===== config.mk =====
export PLATFORM = ihp-sg13g2
export DESIGN_NAME = otter_intr_ctrl_flat
export DESIGN_NICKNAME = d
export VERILOG_FILES = /design/src/rtl/otter_intr_ctrl_if.sv /design/src/rtl/otter_intr_ctrl.sv /design/src/flat_wrapper.sv
export SDC_FILE = /design/constraint.sdc
export NUM_CORES = 1
export LEC_CHECK = 0
export BUFFER_PORTS_ARGS = -buffer_cell sg13g2_buf_4
export CORE_AREA = 20 20 83 86
export CTS_CLUSTER_DIAMETER = 60
export CTS_CLUSTER_SIZE = 8
export DETAILED_ROUTE_END_ITERATION = 12
export DIE_AREA = 0 0 103 106
export PLACE_DENSITY = 0.73
export SLEW_MARGIN = 20
export SYNTH_ARGS = -nofsm -noshare
export SYNTH_HDL_FRONTEND = slang
export SYNTH_SLANG_ARGS = --single-unit

===== constraint.sdc =====
create_clock -name i_clk -period 1.1 [get_ports i_clk]
set_input_delay 0.165 -clock i_clk [delete_from_list [all_inputs] [get_ports i_clk]]
set_output_delay 0.165 -clock i_clk [all_outputs]
set_load 0.01 [all_outputs]

===== src/rtl/otter_intr_ctrl_if.sv =====
// otter_intr_ctrl_if: IRQ lines, CSR/FSM handshake and request outputs of the interrupt controller
// slave : controller side (irq_in, irq_en, mie, int_taken, mret_exec in; intr, irq_id, irq_pending out)
// master: MCU/peripheral side, directions mirrored
interface otter_intr_ctrl_if #(
  parameter int NUM_SRC = 4
);
  localparam int IW = $clog2(NUM_SRC);
  logic [NUM_SRC-1:0] irq_in;
  logic [NUM_SRC-1:0] irq_en;
  logic               mie;
  logic               int_taken;
  logic               mret_exec;
  logic               intr;
  logic [IW-1:0]      irq_id;
  logic [NUM_SRC-1:0] irq_pending;
  modport slave (
    input  irq_in, irq_en, mie, int_taken, mret_exec,
    output intr, irq_id, irq_pending
  );
  modport master (
    output irq_in, irq_en, mie, int_taken, mret_exec,
    input  intr, irq_id, irq_pending
  );
endinterface


===== src/rtl/otter_intr_ctrl.sv =====
// otter_intr_ctrl: synchronizes IRQ lines, latches rising edges and raises one prioritized INTR to the MCU
// i_clk   : system clock, all logic on posedge
// i_rst_n : synchronous reset, active-low
// bus     : slave modport; irq_in/irq_en/mie/int_taken/mret_exec in, intr/irq_id/irq_pending out
module otter_intr_ctrl #(
  parameter int NUM_SRC     = 4,
  parameter int SYNC_STAGES = 2
) (
  input logic               i_clk,
  input logic               i_rst_n,
  otter_intr_ctrl_if.slave  bus
);
  localparam int IW = $clog2(NUM_SRC);
  typedef enum logic [1:0] {IDLE, REQ, ACTIVE} state_t;
  state_t             r_state;
  logic [NUM_SRC-1:0] r_sync [SYNC_STAGES];
  logic [NUM_SRC-1:0] r_prev;
  logic [NUM_SRC-1:0] r_pend;
  logic               r_intr;
  logic [IW-1:0]      r_id;
  logic [NUM_SRC-1:0] w_edge;
  logic [NUM_SRC-1:0] w_elig;
  logic [NUM_SRC-1:0] w_clr;
  logic [IW-1:0]      w_low;
  assign w_edge = r_sync[SYNC_STAGES-1] & ~r_prev;
  assign w_elig = r_pend & bus.irq_en;
  assign w_clr  = (r_state == REQ && bus.int_taken) ? NUM_SRC'(1) << r_id : '0;
  // descending scan so the lowest eligible index is the last one written
  always_comb begin
    w_low = '0;
    for (int i = NUM_SRC - 1; i >= 0; i--) if (w_elig[i]) w_low = IW'(i);
  end
  always_ff @(posedge i_clk) begin
    if (!i_rst_n) begin
      for (int i = 0; i < SYNC_STAGES; i++) r_sync[i] <= '0;
      r_prev  <= '0;
      r_pend  <= '0;
      r_state <= IDLE;
      r_intr  <= 1'b0;
      r_id    <= '0;
    end else begin
      r_sync[0] <= bus.irq_in;
      for (int i = 1; i < SYNC_STAGES; i++) r_sync[i] <= r_sync[i-1];
      r_prev <= r_sync[SYNC_STAGES-1];
      // OR-ing edges after the clear makes a coincident new event win
      r_pend <= (r_pend & ~w_clr) | w_edge;
      case (r_state)
        IDLE:
          if (bus.mie && |w_elig) begin
            r_state <= REQ;
            r_intr  <= 1'b1;
            r_id    <= w_low;
          end
        REQ:
          if (bus.int_taken) begin
            r_state <= ACTIVE;
            r_intr  <= 1'b0;
          end else if (!bus.mie || !w_elig[r_id]) begin
            r_state <= IDLE;
            r_intr  <= 1'b0;
          end
        ACTIVE:
          if (bus.mret_exec) r_state <= IDLE;
        default: begin
          r_state <= IDLE;
          r_intr  <= 1'b0;
        end
      endcase
    end
  end
  assign bus.intr        = r_intr;
  assign bus.irq_id      = r_id;
  assign bus.irq_pending = r_pend;
endmodule


===== src/flat_wrapper.sv =====
// flat-port wrapper written by rule: the top's interface ports become plain ports
module otter_intr_ctrl_flat 
#(
  parameter int NUM_SRC     = 4,
  parameter int SYNC_STAGES = 2
)
  (i_clk, i_rst_n, bus_irq_in, bus_irq_en, bus_mie, bus_int_taken, bus_mret_exec, bus_intr, bus_irq_id, bus_irq_pending);
  otter_intr_ctrl_if #(.NUM_SRC(NUM_SRC)) bus_i ();
  input logic i_clk;
  input logic i_rst_n;
  input wire logic [$bits(bus_i.irq_in)-1:0] bus_irq_in;
  input wire logic [$bits(bus_i.irq_en)-1:0] bus_irq_en;
  input wire logic [$bits(bus_i.mie)-1:0] bus_mie;
  input wire logic [$bits(bus_i.int_taken)-1:0] bus_int_taken;
  input wire logic [$bits(bus_i.mret_exec)-1:0] bus_mret_exec;
  output wire logic [$bits(bus_i.intr)-1:0] bus_intr;
  output wire logic [$bits(bus_i.irq_id)-1:0] bus_irq_id;
  output wire logic [$bits(bus_i.irq_pending)-1:0] bus_irq_pending;
  assign bus_i.irq_in = bus_irq_in;
  assign bus_i.irq_en = bus_irq_en;
  assign bus_i.mie = bus_mie;
  assign bus_i.int_taken = bus_int_taken;
  assign bus_i.mret_exec = bus_mret_exec;
  assign bus_intr = bus_i.intr;
  assign bus_irq_id = bus_i.irq_id;
  assign bus_irq_pending = bus_i.irq_pending;
  otter_intr_ctrl #(.NUM_SRC(NUM_SRC), .SYNC_STAGES(SYNC_STAGES)) u_core (.i_clk(i_clk), .i_rst_n(i_rst_n), .bus(bus_i));
endmodule

==> results.txt, run 1 <==
Post-Synthesis Cells -> 83
WP buf/inv -> 0
Syn avg cell area -> 19.56 µm²
Final hold viol count -> 0
Remaining DRCs -> 0
Initial antenna violation count -> 0
Total congestion overflow -> 0
CP max-delay cell -> dfrbpq_1
Total CTS buffers -> 5
Initial drt markers -> 61
Ant diodes -> 0
Worst vdd ir -> 4712 µV
WHS Path Cells -> 2
Clk_skew -> 0.003255 ns
Initial Util -> 0.4303
Mapped Area -> 0.001624 mm²
Crit. path cell count -> 4
Overall Power -> 1.433 mW
First-pass GRT wire length -> 4.471 mm
Vias in the first global route -> 677
Yosys reg bits -> 21
Clock Path Buffers -> 2
Sw Ratio -> 0.1565
Via count -> 631
Pins over their fanout limit -> 0
Share of cells above drive strength 1 -> 0.2137
DP Wirelength -> 2.157 mm
Post-Route Utilization -> 0.5601
# H-tree levels -> 2
Slew HR -> 0.9175
CP Class -> reg -> reg
Int Pwr -> 1.208 mW
Clock transition at path regs -> 0.07 ns
DR pass1 iterations -> 4
Comb power frac -> 0.066
Number of gates resized after cts -> 0
Yosys warns -> 1
RSZ-0062 raised after global routing -> no
Worst Max-Slew Pin Slew -> 0.2068 ns
Worst path cell trace -> nand2_2, mux4_1, or4_1, a221oi_1
CTS tree -> built
Clk pwr share -> 0.187
Tapcells inserted -> 0
Worst Reg2Reg Path Length in Cells -> 4
Sequential Power Share -> 0.747
Min-Delay Path Class -> in -> reg
Placer Congestion -> 0.5188
Critical path's largest stage delay -> 0.24 ns
Row count -> 16
LEAKAGE -> 112.8 nW
Data required time at the worst endpoint -> 1.17 ns
Fmax -> 1.043 GHz
Detailed Route WL -> 2.721 mm
Setup_tns -> 0 ns
I/O Buffers -> 19
Sequential element share of the synthesized area -> 0.6336
Nature of the critical path endpoint -> flip-flop
Sw Pwr -> 0.2242 mW
Max cap viols -> 0
Fin. max-slew vios -> 0
DR WL/cell -> 20.77 µm
CP delay by family, top -> simple AND/OR/NAND/NOR gates
Fillcell total -> 213
Post-DR vias/cell -> 4.817
Number of distinct library cells after synthesis -> 22
CTS root buffer -> buf_2
Core Area -> 0.003774 mm²
Crit-path max FO -> 4
Chip width -> 103 µm
Antenna viol nets, final -> 0
Top Ports -> 20
CP Data Arrival Time -> 1.03 ns
All-Layer GR Usage -> 0.04036
Worst-skew pair later-pin latency -> 0.20 ns
CTS Sinks -> 21
Startpoint Class -> flip-flop
Die Y -> 106 µm
Setup violations, final -> 0
Post CTS Setup Buffer Count -> 0
Power Density -> 677.8 mW/mm²
P&R area growth vs syn -> 30.17%
Post-layout net count -> 143
CTS Hold Bufs -> 0
Tcrit/Tclk final -> 0.8719
Largest net degree at the start of global routing -> 8
Status -> finished, final reports clean
Die area -> 0.01092 mm²
Minimum clock period -> 0.9591 ns
Worst hold margin -> 0.1100 ns
cells in the final DEF, fill, tap and decap left out, types with 5 or more instances in the layout:
cell	count
and2_1	14
a22oi_1	5
dfrbpq_1	21
buf_4	19
inv_1	10
tiehi	21
buf_2	5
final cells by class:
class / instances / area, µm² / share of cell area
Multi-Input combinational cell: 52 / 531.6 / 0.2515
Timing Repair Buffer: 21 / 290.3 / 0.1373
Clock inverter: 3 / 16.33 / 0.007725
Inverter: 8 / 48.99 / 0.02318
Tie cell: 21 / 152.4 / 0.07210
Clock buffer: 5 / 45.36 / 0.02146
Sequential cell: 21 / 1029 / 0.4867
layer usage:
layer,global-route usage,up-vias,routed length [µm],part of all wire
Metal5,0,-,0,0
Metal4,0,0,44,0.016
Metal3,0.05695,6,1153,0.42
Metal2,0.1131,256,1523,0.56
Metal1,-,369,-,-
sequential cells by signal, indices dropped and copies added, names as in the netlist:
register	count
u_core.r_sync	8
u_core.r_prev	4
u_core.r_state	2
u_core.bus.irq_id	2
u_core.bus.intr	1
u_core.bus.irq_pending	4
through the flow:
stage | setup WS (ns) | cells | instance area, µm²
6_report | 0.1409 | 131 | 2114
5_1_grt | 0.06220 | 131 | 2114
4_1_cts | 0.1354 | 131 | 2114
3_5_place_dp | 0.1567 | 123 | 2052
3_3_place_gp | 0.1776 | 123 | 2052
2_1_floorplan | 0.2034 | 103 | 1769
worst reg2reg max path, delay by kind of cell, from the launching register on:
family | cells | stage delay, ns
AO/OA/AOI/OAI | 1 | 0.14
AND/OR/NAND/NOR | 2 | 0.25
flip-flops | 1 | 0.24
multiplexers | 1 | 0.20
logic make-up after synthesis:
group | count (synthesis) | synth area share
simple gates | 37 | 0.2146
flops | 21 | 0.6336
buf+inv | 9 | 0.03464
mux | 1 | 0.02347
other cells | 1 | 0.004470
compound gates | 14 | 0.08928
power groups by stage:
stage / Sequential, mW / Combinational, mW / Clock, mW
global route: 1.07 / 0.105 / 0.309
CTS: 1.07 / 0.0944 / 0.282
finish: 1.07 / 0.0943 / 0.268
global placement: 1.09 / 0.0912 / 0
floorplan: 1.09 / 0.0421 / 0
detailed placement: 1.09 / 0.0939 / 0
path summary, 6_finish.rpt:
kind / from / endpoint / slack, ns
max reg2reg: u_core.bus.irq_pending[1]$_SDFF_PN0_ / u_core.bus.intr$_SDFFE_PN0P_ / 0.14
min reg2reg: u_core.r_sync[0][0]$_SDFF_PN0_ / u_core.r_sync[0][4]$_SDFF_PN0_ / 0.27
min: bus_irq_in[3] / u_core.r_sync[0][3]$_SDFF_PN0_ / 0.11
max: u_core.bus.irq_pending[1]$_SDFF_PN0_ / u_core.bus.intr$_SDFFE_PN0P_ / 0.14
synthesized netlist by cell type, drive strengths merged:
library cell  count  area (µm²)
dfrbpq           21        1029
and2             14       127.0
inv               8       48.99
nand2             7       61.69
a22oi             5       54.24
nand2b            4       36.29
nor2              4       29.03
o21ai             4       36.29
a21oi             3       27.22
nand3b            2       25.40
or3               2       25.40
a21o              1       12.70
a221oi            1       14.52
buf               1       7.258
mux4              1       38.10
nand4             1       10.89
nor2b             1       9.072
nor3              1       9.072
or4               1       14.52
tiehi             1       7.258
Note: power is estimated with default switching activity, not from simulation.
==> run 2, diff against run 1 <==
--- a/config.mk
+++ b/config.mk
@@ -11,7 +11,7 @@
 export CTS_CLUSTER_SIZE = 8
 export DETAILED_ROUTE_END_ITERATION = 12
 export DIE_AREA = 0 0 103 106
-export PLACE_DENSITY = 0.73
+export PLACE_DENSITY = 0.75
 export SLEW_MARGIN = 20
 export SYNTH_ARGS = -nofsm -noshare
 export SYNTH_HDL_FRONTEND = slang
==> constraint.sdc (replaced) <==
create_clock -name i_clk -period 0.8 [get_ports i_clk]
set_input_delay 0.12 -clock i_clk [delete_from_list [all_inputs] [get_ports i_clk]]
set_output_delay 0.12 -clock i_clk [all_outputs]
set_load 0.01 [all_outputs]
==> run 2 against run 1 <==
Net effect: the run now ends with negative setup slack unresolved; sequential power up 37%; via count up 15%; die area unchanged; first-iteration DRC count up 4.9%; hold slack worse by 0.044 ns; combinational power up 86%; wire length up 7.8%; clock power up 34%; core utilization up 6.2 points; critical path depth unchanged; register-to-register slack worse by 0.28 ns; largest power group unchanged; highest routed layer unchanged.
==> results.txt, run 2 (synthesized netlist as in run 1, its figures left out) <==
Data required time at the worst endpoint -> 0.86 ns
Initial antenna violation count -> 0
Crit-path max FO -> 2
R2r startpoint -> u_core.bus.irq_pending[2]$_SDFF_PN0_
Failing checks -> negative setup slack
Nature of the critical path endpoint -> flip-flop
Largest register FFs -> 8
Final worst setup slack -> -0.1349 ns
Placed cell area -> 0.002185 mm²
Worst Max-Slew Pin Slew -> 0.1617 ns
Clk_skew -> 0.006674 ns
Post-DR vias/cell -> 4.879
Metal3 Wirelength -> 1.230 mm
Initial Util -> 0.4303
Share of cells above drive strength 1 -> 0.2819
CP Class -> reg -> reg
Min-Delay Path Class -> in -> reg
Via count -> 727
First-pass GRT wire length -> 4.694 mm
LEAKAGE -> 105.2 nW
Fin. max-slew vios -> 0
DR WL/cell -> 19.68 µm
Antenna viol nets, final -> 0
I/O Buffers -> 19
Fillcell total -> 193
Max cap viols -> 0
Top Ports -> 20
Chip width -> 103 µm
Most frequent cells in the layout -> tiehi, buf_4, dfrbpq_1
Worst-skew pair later-pin latency -> 0.20 ns
Row count -> 16
DP Wirelength -> 2.293 mm
Placer Congestion -> 0.5059
Clock transition at path regs -> 0.07 ns
Tcrit/Tclk final -> 1.169
Post-Route Utilization -> 0.6216
Setup violations, final -> 4
Pins over their fanout limit -> 0
Metal4 WL post-DR -> 108 µm
CTS root buffer -> buf_2
Die Y -> 106 µm
Worst hold path startpoint -> bus_irq_in[2]
Die area -> 0.01092 mm²
DR pass1 iterations -> 4
Pre-CTS WS -> -0.1463 ns
# H-tree levels -> 2
Most common cell after layout, fill and taps aside -> tiehi
Minimum clock period -> 0.9349 ns
Power Density -> 855.2 mW/mm²
Status -> finished, violations left
P&R area growth vs syn -> 44.47%
Clock Path Buffers -> 2
Biggest register -> u_core.r_sync
Fmax -> 1.070 GHz
Ant diodes -> 0
Crit path launch -> u_core.bus.irq_pending[2]$_SDFF_PN0_
All-Layer GR Usage -> 0.04171
Total congestion overflow -> 0
Setup_tns -> -0.2830 ns
CP Data Arrival Time -> 0.99 ns
Total CTS buffers -> 5
Core Area -> 0.003774 mm²
Initial drt markers -> 64
RSZ-0062 raised after global routing -> yes
Final hold viol count -> 0
Remaining DRCs -> 0
Slew HR -> 0.9355
CTS Sinks -> 21
Final Instance Area -> 0.002346 mm²
CTS tree -> built
Post-layout net count -> 161
Detailed Route WL -> 2.933 mm
Worst vdd ir -> 4827 µV
Tapcells inserted -> 0
Vias in the first global route -> 727
Startpoint Class -> flip-flop
Metal2 WL -> 1.595 mm
Largest net degree at the start of global routing -> 8
run 2: report_power, final:
| group | internal, mW | switching, mW | total (mW) |
|---|---|---|---|
| clock network | 0.136 | 0.224 | 0.360 |
| registers | 1.46 | 0.0116 | 1.47 |
| logic | 0.0978 | 0.0768 | 0.175 |
| total | 1.69 | 0.312 | 2.01 |
run 2: critical path: stages (launching register included):
cell and delay (ns):
dfrbpq_2 0.21, nand2_1 0.06, mux4_1 0.19, or4_1 0.18, a221oi_1 0.15
run 2: through the flow:
stage	power, mW	hold WS [ns]	std cells
after floorplan	1.558	0.2065	103
after global placement	1.639	0.2507	139
after detailed placement	1.644	0.2531	139
after CTS	2.003	0.05617	147
after global routing	2.077	0.03972	149
final	2.006	0.06566	149
run 2: final timing paths:
| path | cells past startpoint | slack (ns) | to |
|---|---|---|---|
| max | 4 | -0.13 | u_core.bus.intr$_SDFFE_PN0P_ |
| min | 2 | 0.07 | u_core.r_sync[0][2]$_SDFF_PN0_ |
| min reg2reg | 1 | 0.27 | u_core.r_sync[0][4]$_SDFF_PN0_ |
| max reg2reg | 4 | -0.13 | u_core.bus.intr$_SDFFE_PN0P_ |
run 2: timing repair:
| item | 4_1_cts | 5_1_grt |
|---|---|---|
| gates resized for setup | 5 | 8 |
| setup endpoints to repair | 4 | 8 |
| pin swaps | 4 | 5 |
| hold buffers | 0 | 0 |
| setup buffers | 0 | 3 |
| endpoints found under the hold margin | 0 | 0 |
run 2: layout make-up:
cell class,instances,area [µm²],share of cell area
inverters,8,48.99,0.02088
clock buffers,5,45.36,0.01933
flip-flops and latches,21,1038,0.4424
repair buffers,39,499.0,0.2127
clock inverters,3,16.33,0.006961
multi-input cells,52,546.1,0.2328
tie cells,21,152.4,0.06497
run 2: metal layers:
| metal | share of wire | global-route usage |
|---|---|---|
| Metal2 | 0.54 | 0.1177 |
| Metal3 | 0.42 | 0.05826 |
| Metal4 | 0.037 | 0 |
| Metal5 | 0 | 0 |
